`src/rtl/clk_div_if.sv`:
```
// Control/status bundle of the programmable clock divider.
interface clk_div_if #(
  parameter int unsigned CNT_W = 8
) ();
  logic             en;
  logic [CNT_W-1:0] div_ratio;
  logic             load;
  logic             clk_out;
  logic             tick;
  logic [CNT_W-1:0] cur_div;
  logic             load_pend;

  modport master (
    output en, div_ratio, load,
    input  clk_out, tick, cur_div, load_pend
  );

  modport slave (
    input  en, div_ratio, load,
    output clk_out, tick, cur_div, load_pend
  );
endinterface

```
`src/rtl/clk_div_prog.sv`:
```
// Runtime-programmable 50% duty-cycle integer clock divider with glitch-free
// ratio changes at period boundaries, per-period tick and clean stop.
module clk_div_prog #(
  parameter int unsigned CNT_W       = 8,
  parameter int unsigned DEFAULT_DIV = 4
) (
  input logic     clk4,
  input logic     rst_n,
  clk_div_if.slave bus
);

  localparam logic [CNT_W-1:0] DEF_DIV = CNT_W'(DEFAULT_DIV);
  localparam logic [CNT_W-1:0] MIN_DIV = CNT_W'(2);

  typedef enum logic {S_IDLE, S_RUN} state_t;

  state_t           state_q, state_d;
  logic [CNT_W-1:0] cnt_q, cnt_d;
  logic [CNT_W-1:0] cur_div_q, cur_div_d;
  logic [CNT_W-1:0] pend_q, pend_d;
  logic             pend_v_q, pend_v_d;
  logic             p_q, p_d;
  logic             tick_q, tick_d;
  logic             odd_q, odd_d;
  logic             n_q;

  logic [CNT_W-1:0] ratio_san;
  logic [CNT_W-1:0] half;
  logic             boundary;

  assign ratio_san = (bus.div_ratio < MIN_DIV) ? MIN_DIV : bus.div_ratio;
  assign half      = cur_div_q >> 1;
  assign boundary  = (cnt_q == (cur_div_q - CNT_W'(1)));

  // Next-state and waveform decode
  always_comb begin
    state_d   = state_q;
    cnt_d     = cnt_q;
    cur_div_d = cur_div_q;
    pend_d    = pend_q;
    pend_v_d  = pend_v_q;
    p_d       = 1'b0;
    tick_d    = 1'b0;
    odd_d     = odd_q;

    case (state_q)
      S_IDLE: begin
        // Stopped: any waiting or newly loaded ratio takes effect immediately
        pend_v_d = 1'b0;
        if (pend_v_q) cur_div_d = pend_q;
        if (bus.load) begin
          cur_div_d = ratio_san;
          pend_d    = ratio_san;
        end
        if (bus.en) begin
          state_d = S_RUN;
          p_d     = 1'b1;
          tick_d  = 1'b1;
          cnt_d   = CNT_W'(1);
          odd_d   = cur_div_d[0];
        end
      end

      S_RUN: begin
        p_d = (cnt_q < half);
        if (bus.load) begin
          pend_d   = ratio_san;
          pend_v_d = 1'b1;
        end
        if (boundary) begin
          cnt_d = '0;
          if (pend_v_q) cur_div_d = pend_q;
          // A load coinciding with the boundary waits for the next one
          pend_v_d = bus.load;
          if (!bus.en) state_d = S_IDLE;
        end else begin
          cnt_d = cnt_q + CNT_W'(1);
        end
        // Odd-extension flag only changes as p_q rises, when n_q is already low
        if (cnt_q == '0) begin
          tick_d = 1'b1;
          odd_d  = cur_div_q[0];
        end
      end

      default: state_d = S_IDLE;
    endcase
  end

  always_ff @(posedge clk4) begin
    if (!rst_n) begin
      state_q   <= S_IDLE;
      cnt_q     <= '0;
      cur_div_q <= DEF_DIV;
      pend_q    <= DEF_DIV;
      pend_v_q  <= 1'b0;
      p_q       <= 1'b0;
      tick_q    <= 1'b0;
      odd_q     <= DEF_DIV[0];
    end else begin
      state_q   <= state_d;
      cnt_q     <= cnt_d;
      cur_div_q <= cur_div_d;
      pend_q    <= pend_d;
      pend_v_q  <= pend_v_d;
      p_q       <= p_d;
      tick_q    <= tick_d;
      odd_q     <= odd_d;
    end
  end

  // Half-cycle stretch of the high phase for odd ratios
  always_ff @(negedge clk4) begin
    n_q <= p_q;
  end

  assign bus.clk_out   = p_q | (n_q & odd_q);
  assign bus.tick      = tick_q;
  assign bus.cur_div   = cur_div_q;
  assign bus.load_pend = pend_v_q;

endmodule
```
`src/flat_wrapper.sv`:
```
// flat-port wrapper written by rule: the top's interface ports become plain ports
module clk_div_prog_flat 
#(
  parameter int unsigned CNT_W       = 8,
  parameter int unsigned DEFAULT_DIV = 4
)
  (clk4, rst_n, bus_en, bus_div_ratio, bus_load, bus_clk_out, bus_tick, bus_cur_div, bus_load_pend);
  clk_div_if #(.CNT_W(CNT_W)) bus_i ();
  input logic clk4;
  input logic rst_n;
  input wire logic [$bits(bus_i.en)-1:0] bus_en;
  input wire logic [$bits(bus_i.div_ratio)-1:0] bus_div_ratio;
  input wire logic [$bits(bus_i.load)-1:0] bus_load;
  output wire logic [$bits(bus_i.clk_out)-1:0] bus_clk_out;
  output wire logic [$bits(bus_i.tick)-1:0] bus_tick;
  output wire logic [$bits(bus_i.cur_div)-1:0] bus_cur_div;
  output wire logic [$bits(bus_i.load_pend)-1:0] bus_load_pend;
  assign bus_i.en = bus_en;
  assign bus_i.div_ratio = bus_div_ratio;
  assign bus_i.load = bus_load;
  assign bus_clk_out = bus_i.clk_out;
  assign bus_tick = bus_i.tick;
  assign bus_cur_div = bus_i.cur_div;
  assign bus_load_pend = bus_i.load_pend;
  clk_div_prog #(.CNT_W(CNT_W), .DEFAULT_DIV(DEFAULT_DIV)) u_core (.clk4(clk4), .rst_n(rst_n), .bus(bus_i));
endmodule
```
`config.mk`:
```
export PLATFORM = ihp-sg13g2
export DESIGN_NAME = clk_div_prog_flat
export DESIGN_NICKNAME = d
export VERILOG_FILES = /design/src/rtl/clk_div_if.sv /design/src/rtl/clk_div_prog.sv /design/src/flat_wrapper.sv
export SDC_FILE = /design/constraint.sdc
export NUM_CORES = 1
export LEC_CHECK = 0
export BUFFER_PORTS_ARGS = -buffer_cell sg13g2_buf_2
export CAP_MARGIN = 20
export CORE_MARGIN = 35
export CORE_UTILIZATION = 50
export DETAILED_ROUTE_END_ITERATION = 10
export GPL_TIMING_DRIVEN = 1
export MAX_ROUTING_LAYER = Metal4
export PLACE_DENSITY = 0.79
export SYNTH_ARGS = -nofsm -noshare
export SYNTH_HDL_FRONTEND = slang
export SYNTH_SLANG_ARGS = --single-unit
```
`constraint.sdc`:
```
create_clock -name clk4 -period 1.4 [get_ports clk4]
set_input_delay 0.35 -clock clk4 [delete_from_list [all_inputs] [get_ports clk4]]
set_output_delay 0.35 -clock clk4 [all_outputs]
set_load 0.005 [all_outputs]
```
==> run metrics, run 1 <==
Synth area leaders=dfrbpq_1 (43%), a21oi_1 (6.1%), nand2_1 (5.7%); Rel. slew slack=0.865; synthesized cell area=3420 um^2; Placed Cells=301; Fill cells=367; number of global-route vias before repair=1,711; arrival time at the worst endpoint=1240 ps; # rows=21; sequential-to-total area share from yosys stat=0.429; die area=23,300 um^2; CP endpoint kind=output port; CP max-delay cell=dfrbpq_1; CP Data Required Time=1050 ps; area grow syn2layout=20.7%; slew at the pin with the worst max-slew slack=339 ps; I/O pin count=23; max-fanout violation count=0; Max Clock Skew=7.40 ps; violations in the final reports=negative setup slack; pwr dens=462 nW/um^2; I/O Buffers=22; # nets final=327; drt first pass iters=4; Yosys reg bits=30; first-pass GRT wire length=10,500 um; Slowest Stage Delay on Critical Path=160 ps; clock root buffer=buf_4; hold buffers post-CTS=0; drc violations=0; Yosys cell types=30; initial antenna violation count=0; initial cell density of the core=0.522; critical path class=reg2out; final WL=6880 um; CP Buf/Inv Count=1; synthesized instance count=237; Placer Congestion=0.620; vias per std cell=5.61; Max VDD drop=2.87 mV; most common cell after layout, fill and taps aside=tiehi; width of the die=153 um; crit-path cells=a21o_1 -> buf_2; CTS tree=built; Ant. Diodes=0; worst skew pair latency=220 ps; worst hold path stage count=2; via count=1,767; clock sinks=30; share of layout cells above drive strength 1=0.140; FF-to-FF path depth=8; Synth top area share=0.429; core area=6550 um^2; Avg WL per Cell=21.8 um; Worst setup SP type=register; Die Y=153 um; Hold Fails Final Rpt=0; most frequent cells in the layout=tiehi (30), dfrbpq_1 (29), nand2_1 (27), buf_2 (27); Initial DRC Count=78; CTS buffer count=9; RSZ-0062 raised after global routing=true; Worst-path clk slew=30 ps; GRT Util Overall=0.0541; Final WS setup=-195 ps; Final Instance Count excl. Fillers=315; final setup fails=11; GRT overflow=0; area leader, netlist=dfrbpq_1; Max H-tree Level=3; largest net degree at the start of global routing=9; detailed placement HPWL=5380 um; max_cap viols=0; Synth Area per Inst=14.4 um^2; DRT antenna net count=0; HP Class=reg2reg; CP Max Fanout=1; n_taps=0; CP delay by family, top=flip-flops; status=finished, violations left; Bufs on Longest Clock Path=2; Worst path depth=2; Leakage=0.166 uW; final core utilization=0.631; Synth Warn #=1; fin. max-slew vios=0
==> metrics by stage <==
stage | hold slack [ps] | power, uW | TNS [ps] | instance area (um^2) | setup WS [ps]
global placement | 291 | 1470 | 0 | 3910 | 10.9
finish | 300 | 1910 | -700 | 4130 | -195
detailed placement | 294 | 1470 | -74.4 | 3910 | -12.9
global route | 309 | 1980 | -1500 | 4130 | -234
floorplan | 278 | 1390 | 0 | 3630 | 57.0
CTS | 305 | 1920 | -218 | 4060 | -218
==> sequential cells by signal, summed over array words and instances, names as in the netlist <==
register / flops
u_core.bus.load_pend: 1
u_core.bus.tick: 1
u_core.odd_q: 1
u_core.state_q: 1
u_core.cnt_q: 8
u_core.n_q: 1
u_core.p_q: 1
u_core.bus.cur_div: 8
u_core.pend_q: 8
==> repair_timing <==
item	4_1_cts	5_1_grt
resized for setup	2	8
setup buffers	0	3
pin swaps	1	6
endpoints found under the setup margin	11	11
==> metal layers <==
| metal | vias up | global-route usage | wire length [um] |
|---|---|---|---|
| Metal5 | - | - | 0 |
| Metal4 | 0 | 0 | 168 |
| Metal3 | 39 | 0.0594 | 2790 |
| Metal2 | 749 | 0.102 | 3920 |
| Metal1 | 979 | - | - |
==> where the power goes <==
part | switching, uW | internal (uW)
Sequential | 21.3 | 1210
Combinational | 134 | 103
Clock | 202 | 241
==> logic make-up after synthesis <==
group | share of synthesized area
mux | 0.0477
xor+xnor | 0.0297
other cells | 0.00212
compound gates | 0.134
buf+inv | 0.0578
flops | 0.429
simple gates | 0.300
==> worst reg2reg max path, delay by kind of cell, from the launching register on <==
family | cells | stage delay (ps)
muxes | 1 | 170
and+or+nand+nor | 3 | 520
AOI/OAI and AO/OA | 1 | 170
DFF | 1 | 210
buffers and inverters | 3 | 290
==> synthesized netlist by cell type <==
master and number:
inv_1 14, tiehi 1, buf_8 1, and4_1 2
buf_1 9, or3_1 2, buf_2 2, o21ai_1 16
a22oi_1 3, xor2_1 3, nand3_1 17, a21oi_1 23
nand4_1 2, a21o_1 1, nor3_2 1, buf_4 1
nor3_1 10, xnor2_1 4, and2_1 6, or4_1 2
nor2_1 22, a221oi_1 4, dfrbpq_1 30, nor4_1 11
nand2_1 27, nand2b_1 8, nand3b_1 1, nor2b_1 4
or2_1 1, mux2_1 9
==> layout make-up <==
cell class                 count  area (um^2)  share of cell area
tie                           30          218              0.0527
clock buffer                   9          131              0.0316
sequential                    30         1470               0.356
multi-input combinational    179         1780               0.432
inverter                      13         70.8              0.0171
clock inverter                 3         16.3             0.00395
timing repair buffer          51          443               0.107
==> path summary, 6_finish.rpt <==
path,slack [ps],end,from
max reg2reg,-70,u_core.bus.cur_div[1],u_core.bus.cur_div[1]
max,-190,bus_clk_out,u_core.n_q
min,300,u_core.pend_q[7],u_core.pend_q[7]
min reg2reg,300,u_core.pend_q[7],u_core.pend_q[7]
No activity file was read; power rests on OpenSTA's default activity.
==> run 2: changes to the inputs <==
--- a/config.mk
+++ b/config.mk
@@ -12,7 +12,7 @@
 export DETAILED_ROUTE_END_ITERATION = 10
 export GPL_TIMING_DRIVEN = 1
 export MAX_ROUTING_LAYER = Metal4
-export PLACE_DENSITY = 0.79
+export PLACE_DENSITY = 0.76
 export SYNTH_ARGS = -nofsm -noshare
 export SYNTH_HDL_FRONTEND = slang
 export SYNTH_SLANG_ARGS = --single-unit
==> constraint.sdc (replaced) <==
create_clock -name clk4 -period 1.67 [get_ports clk4]
set_input_delay 0.4175 -clock clk4 [delete_from_list [all_inputs] [get_ports clk4]]
set_output_delay 0.4175 -clock clk4 [all_outputs]
set_load 0.005 [all_outputs]
==> run metrics, run 2 (synthesis gave the netlist of run 1 again) <==
DRT antenna net count=0; hold endpoint=u_core.pend_q[7]; combinational group share of total power=0.114; Worst setup SP type=register; GRT overflow=0; slew at the pin with the worst max-slew slack=346 ps; Metal4 WL=163 um; FF-to-FF path depth=7; initial antenna violation count=0; reg2reg end=u_core.bus.cur_div[7]; Hold Crit Start=u_core.pend_q[7]; slack of the worst reg-to-reg path=200 ps; clock root buffer=buf_4; I/O Buffers=22; Metal2 WL=3700 um; # nets final=316; Final WS setup=-129 ps; P_int=1290 uW; Bufs on Longest Clock Path=2; area grow syn2layout=16.5%; violations in the final reports=negative setup slack; drt first pass iters=4; # Post-CTS Setup Buffers=0; Avg WL per Cell=22.2 um; Flop pwr share=0.643; hold buffers post-CTS=0; Metal3 Wirelength=2890 um; final WL=6750 um; status=finished, violations left; share of layout cells above drive strength 1=0.112; pwr dens=402 nW/um^2; Rel. slew slack=0.862; most frequent cells in the layout=dfrbpq_1 (30), tiehi (30), nand2_1 (27); CP Max Fanout=1; critical path class=reg2out; number of global-route vias before repair=1,718; via count=1,750; CTS tree=built; final hold slack=306 ps; initial cell density of the core=0.522; die area=23,300 um^2; Initial DRC Count=96; fin. max-slew vios=0; worst skew pair latency=220 ps; CP Data Required Time=1250 ps; final setup fails=1; Leakage=0.176 uW; GRT Util Overall=0.0544; vias per std cell=5.76; setup TNS=-129 ps; first-pass GRT wire length=10,700 um; arrival time at the worst endpoint=1380 ps; highest routing layer actually used=Metal4; max-fanout violation count=0; Max Clock Skew=6.83 ps; Placer Congestion=0.622; max_cap viols=0; Worst-path clk slew=30 ps; HP Class=reg2reg; drc violations=0; CP endpoint kind=output port; CTS buffer count=9; worst r2r src=u_core.bus.cur_div[1]; width of the die=153 um; final core utilization=0.609; worst hold path stage count=2; Hold Fails Final Rpt=0; I/O pin count=23; Max H-tree Level=3; # rows=21; Clock power frac=0.242; core area=6550 um^2; clock sinks=30; Die Y=153 um; n_taps=0; Ant. Diodes=0; detailed placement HPWL=5300 um; Switching Fraction=0.194; Switching Power=311 uW; Max VDD drop=3.01 mV; largest net degree at the start of global routing=9; RSZ-0062 raised after global routing=true
run 2: worst max path at each step:
| stage | start | to | slack, ps | cells past startpoint |
|---|---|---|---|---|
| 2_1_floorplan | u_core.n_q | bus_clk_out | 160 | 1 |
| 3_3_place_gp | u_core.n_q | bus_clk_out | 80 | 2 |
| 3_5_place_dp | u_core.n_q | bus_clk_out | 80 | 2 |
| 4_1_cts | u_core.n_q | bus_clk_out | -150 | 2 |
| 5_1_grt | u_core.n_q | bus_clk_out | -180 | 2 |
| 6_report | u_core.n_q | bus_clk_out | -130 | 2 |
run 2: area by class of cell:
type	count	area, um^2
multi-input cells	179	1750
fillers	359	2570
clock inverters	3	16.3
tie cells	30	218
clock buffers	9	131
inverters	13	70.8
flip-flops and latches	30	1470
repair buffers	40	334
run 2: what timing repair did:
action | in CTS | in global routing
resized for setup | 0 | 1
pin swaps | 1 | 0
gates cloned | 0 | 0
endpoints found under the setup margin | 1 | 5
run 2: metrics by stage:
step / instance area [um^2] / setup slack, ps / total power, uW / std cells
4_1_cts: 3990 / -146 / 1610 / 304
3_5_place_dp: 3840 / 77.0 / 1230 / 293
3_3_place_gp: 3840 / 78.7 / 1220 / 293
5_1_grt: 3990 / -179 / 1670 / 304
6_report: 3990 / -129 / 1600 / 304
2_1_floorplan: 3630 / 155 / 1170 / 266
run 2: critical path, stage by stage, from the launching register on:
cell      delay [ps]
dfrbpq_1         160
a21o_1           100
buf_2             70
run 2: metal layers:
metal / vias to the layer above / track usage
Metal1: 955 / -
Metal2: 761 / 0.0978
Metal3: 34 / 0.0632
Metal4: 0 / 0
Metal5: - / -
run 2: power groups by stage:
stage / clock, uW / sequential (uW) / combinational (uW)
4_1_cts: 399 / 1030 / 182
2_1_floorplan: 4.47 / 1030 / 127
3_5_place_dp: 4.47 / 1040 / 182
6_report: 388 / 1030 / 183
5_1_grt: 429 / 1030 / 205
3_3_place_gp: 4.47 / 1040 / 179
==> run 3: changes to the inputs <==
--- a/config.mk
+++ b/config.mk
@@ -9,10 +9,13 @@
 export CAP_MARGIN = 20
 export CORE_MARGIN = 35
 export CORE_UTILIZATION = 50
+export CTS_BUF_LIST = sg13g2_buf_16
 export DETAILED_ROUTE_END_ITERATION = 10
 export GPL_TIMING_DRIVEN = 1
 export MAX_ROUTING_LAYER = Metal4
 export PLACE_DENSITY = 0.76
+export RECOVER_POWER = 25
+export SETUP_SLACK_MARGIN = 0.15
 export SYNTH_ARGS = -nofsm -noshare
 export SYNTH_HDL_FRONTEND = slang
 export SYNTH_SLANG_ARGS = --single-unit
==> run metrics, run 3 (synthesis gave the netlist of run 1 again) <==
Max VDD drop=2.78 mV; # rows=21; fin. max-slew vios=0; violations in the final reports=negative setup slack; final instance area=4270 um^2; slew at the pin with the worst max-slew slack=352 ps; final setup fails=1; Avg WL per Cell=22.4 um; setup slack at placement=77.0 ps; Ant. Diodes=0; FF-to-FF path depth=7; final hold slack=302 ps; die area=23,300 um^2; number of global-route vias before repair=1,718; CTS buffer count=9; hold endpoint=u_core.pend_q[7]; hold buffers post-CTS=0; CP Data Required Time=1250 ps; slack of the worst reg-to-reg path=230 ps; worst hold path stage count=2; Metal4 WL=227 um; initial cell density of the core=0.522; Placer Congestion=0.622; worst r2r src=u_core.bus.cur_div[0]; share of layout cells above drive strength 1=0.109; CP Buf/Inv Count=1; critical path class=reg2out; drc violations=0; Worst-path clk slew=20 ps; final core utilization=0.652; HP Class=reg2reg; Leakage=0.169 uW; final WL=6820 um; most common cell after layout, fill and taps aside=tiehi; max_cap viols=0; Hold Crit Start=u_core.pend_q[7]; area grow syn2layout=24.9%; drt first pass iters=4; Fill cells=330; I/O Buffers=22; CP endpoint kind=output port; vias per std cell=5.88; DRT antenna net count=0; most frequent cells in the layout=tiehi (30), dfrbpq_1 (29), nand2_1 (27); first-pass GRT wire length=10,800 um; Initial DRC Count=102; core area=6550 um^2; CTS tree=built; n_taps=0; initial antenna violation count=0; max-fanout violation count=0; via count=1,786; reg2reg end=u_core.bus.cur_div[7]; GRT overflow=0; RSZ-0062 raised after global routing=true; GRT Util Overall=0.0549; arrival time at the worst endpoint=1360 ps; status=finished, violations left; largest net degree at the start of global routing=9; Final WS setup=-110 ps; Slowest Stage Delay on Critical Path=160 ps; # nets final=316; pwr dens=534 nW/um^2; Rel. slew slack=0.860; CP Max Fanout=1; area post-placement=3840 um^2; crit-path cells=a21o_1 -> buf_2; Metal2 WL=3750 um; detailed placement HPWL=5300 um; I/O pin count=23; Hold Fails Final Rpt=0; Max Clock Skew=34.0 ps; Worst setup SP type=register; clock root buffer=buf_16; CP delay by family, top=flip-flops; clock sinks=30; Metal3 Wirelength=2840 um; CP max-delay cell=dfrbpq_1; Bufs on Longest Clock Path=2; width of the die=153 um; Die Y=153 um; Max H-tree Level=3; worst skew pair latency=190 ps
## run 3: final cells by class
class	instances	area, um^2	area share
clock inverters	3	16.3	0.00382
multi-input cells	179	1760	0.411
flip-flops and latches	30	1470	0.344
repair buffers	40	334	0.0781
inverters	13	70.8	0.0166
clock buffers	9	408	0.0955
tie cells	30	218	0.0509
## run 3: how the worst max path moves through the flow
stage / startpoint / end / slack, ps / depth (start not counted)
global route: u_core.n_q / bus_clk_out / -150 / 2
global placement: u_core.n_q / bus_clk_out / 80 / 2
finish: u_core.n_q / bus_clk_out / -110 / 2
detailed placement: u_core.n_q / bus_clk_out / 80 / 2
CTS: u_core.n_q / bus_clk_out / -130 / 2
floorplan: u_core.n_q / bus_clk_out / 160 / 1
## run 3: tightest hold or removal path, cell delays in order, from the launching register on
cell	delay [ps]
dfrbpq_1	170
nand2_1	40
a21oi_1	60
## run 3: stage by stage
step	cells	setup TNS, ps	power (uW)
after CTS	304	-127	2300
after global routing	304	-149	2350
final	304	-110	2280
after detailed placement	293	0	1230
after floorplan	266	0	1170
after global placement	293	0	1220
## run 3: what timing repair did
item	4_1_cts	5_1_grt
pin swaps	1	0
setup buffers	0	0
setup endpoints to repair	8	9
resized for setup	1	5
## run 3: per-layer routing
metal	vias up	GRT usage	part of all wire
Metal5	-	-	0
Metal4	0	0	0.033
Metal3	51	0.0604	0.42
Metal2	779	0.103	0.55
Metal1	956	-	-
## run 3: report_power, final
group | internal, uW | switching [uW] | total, uW
sequential | 1020 | 20.5 | 1040
clock | 786 | 277 | 1060
combinational | 79.2 | 106 | 185
total | 1880 | 403 | 2280
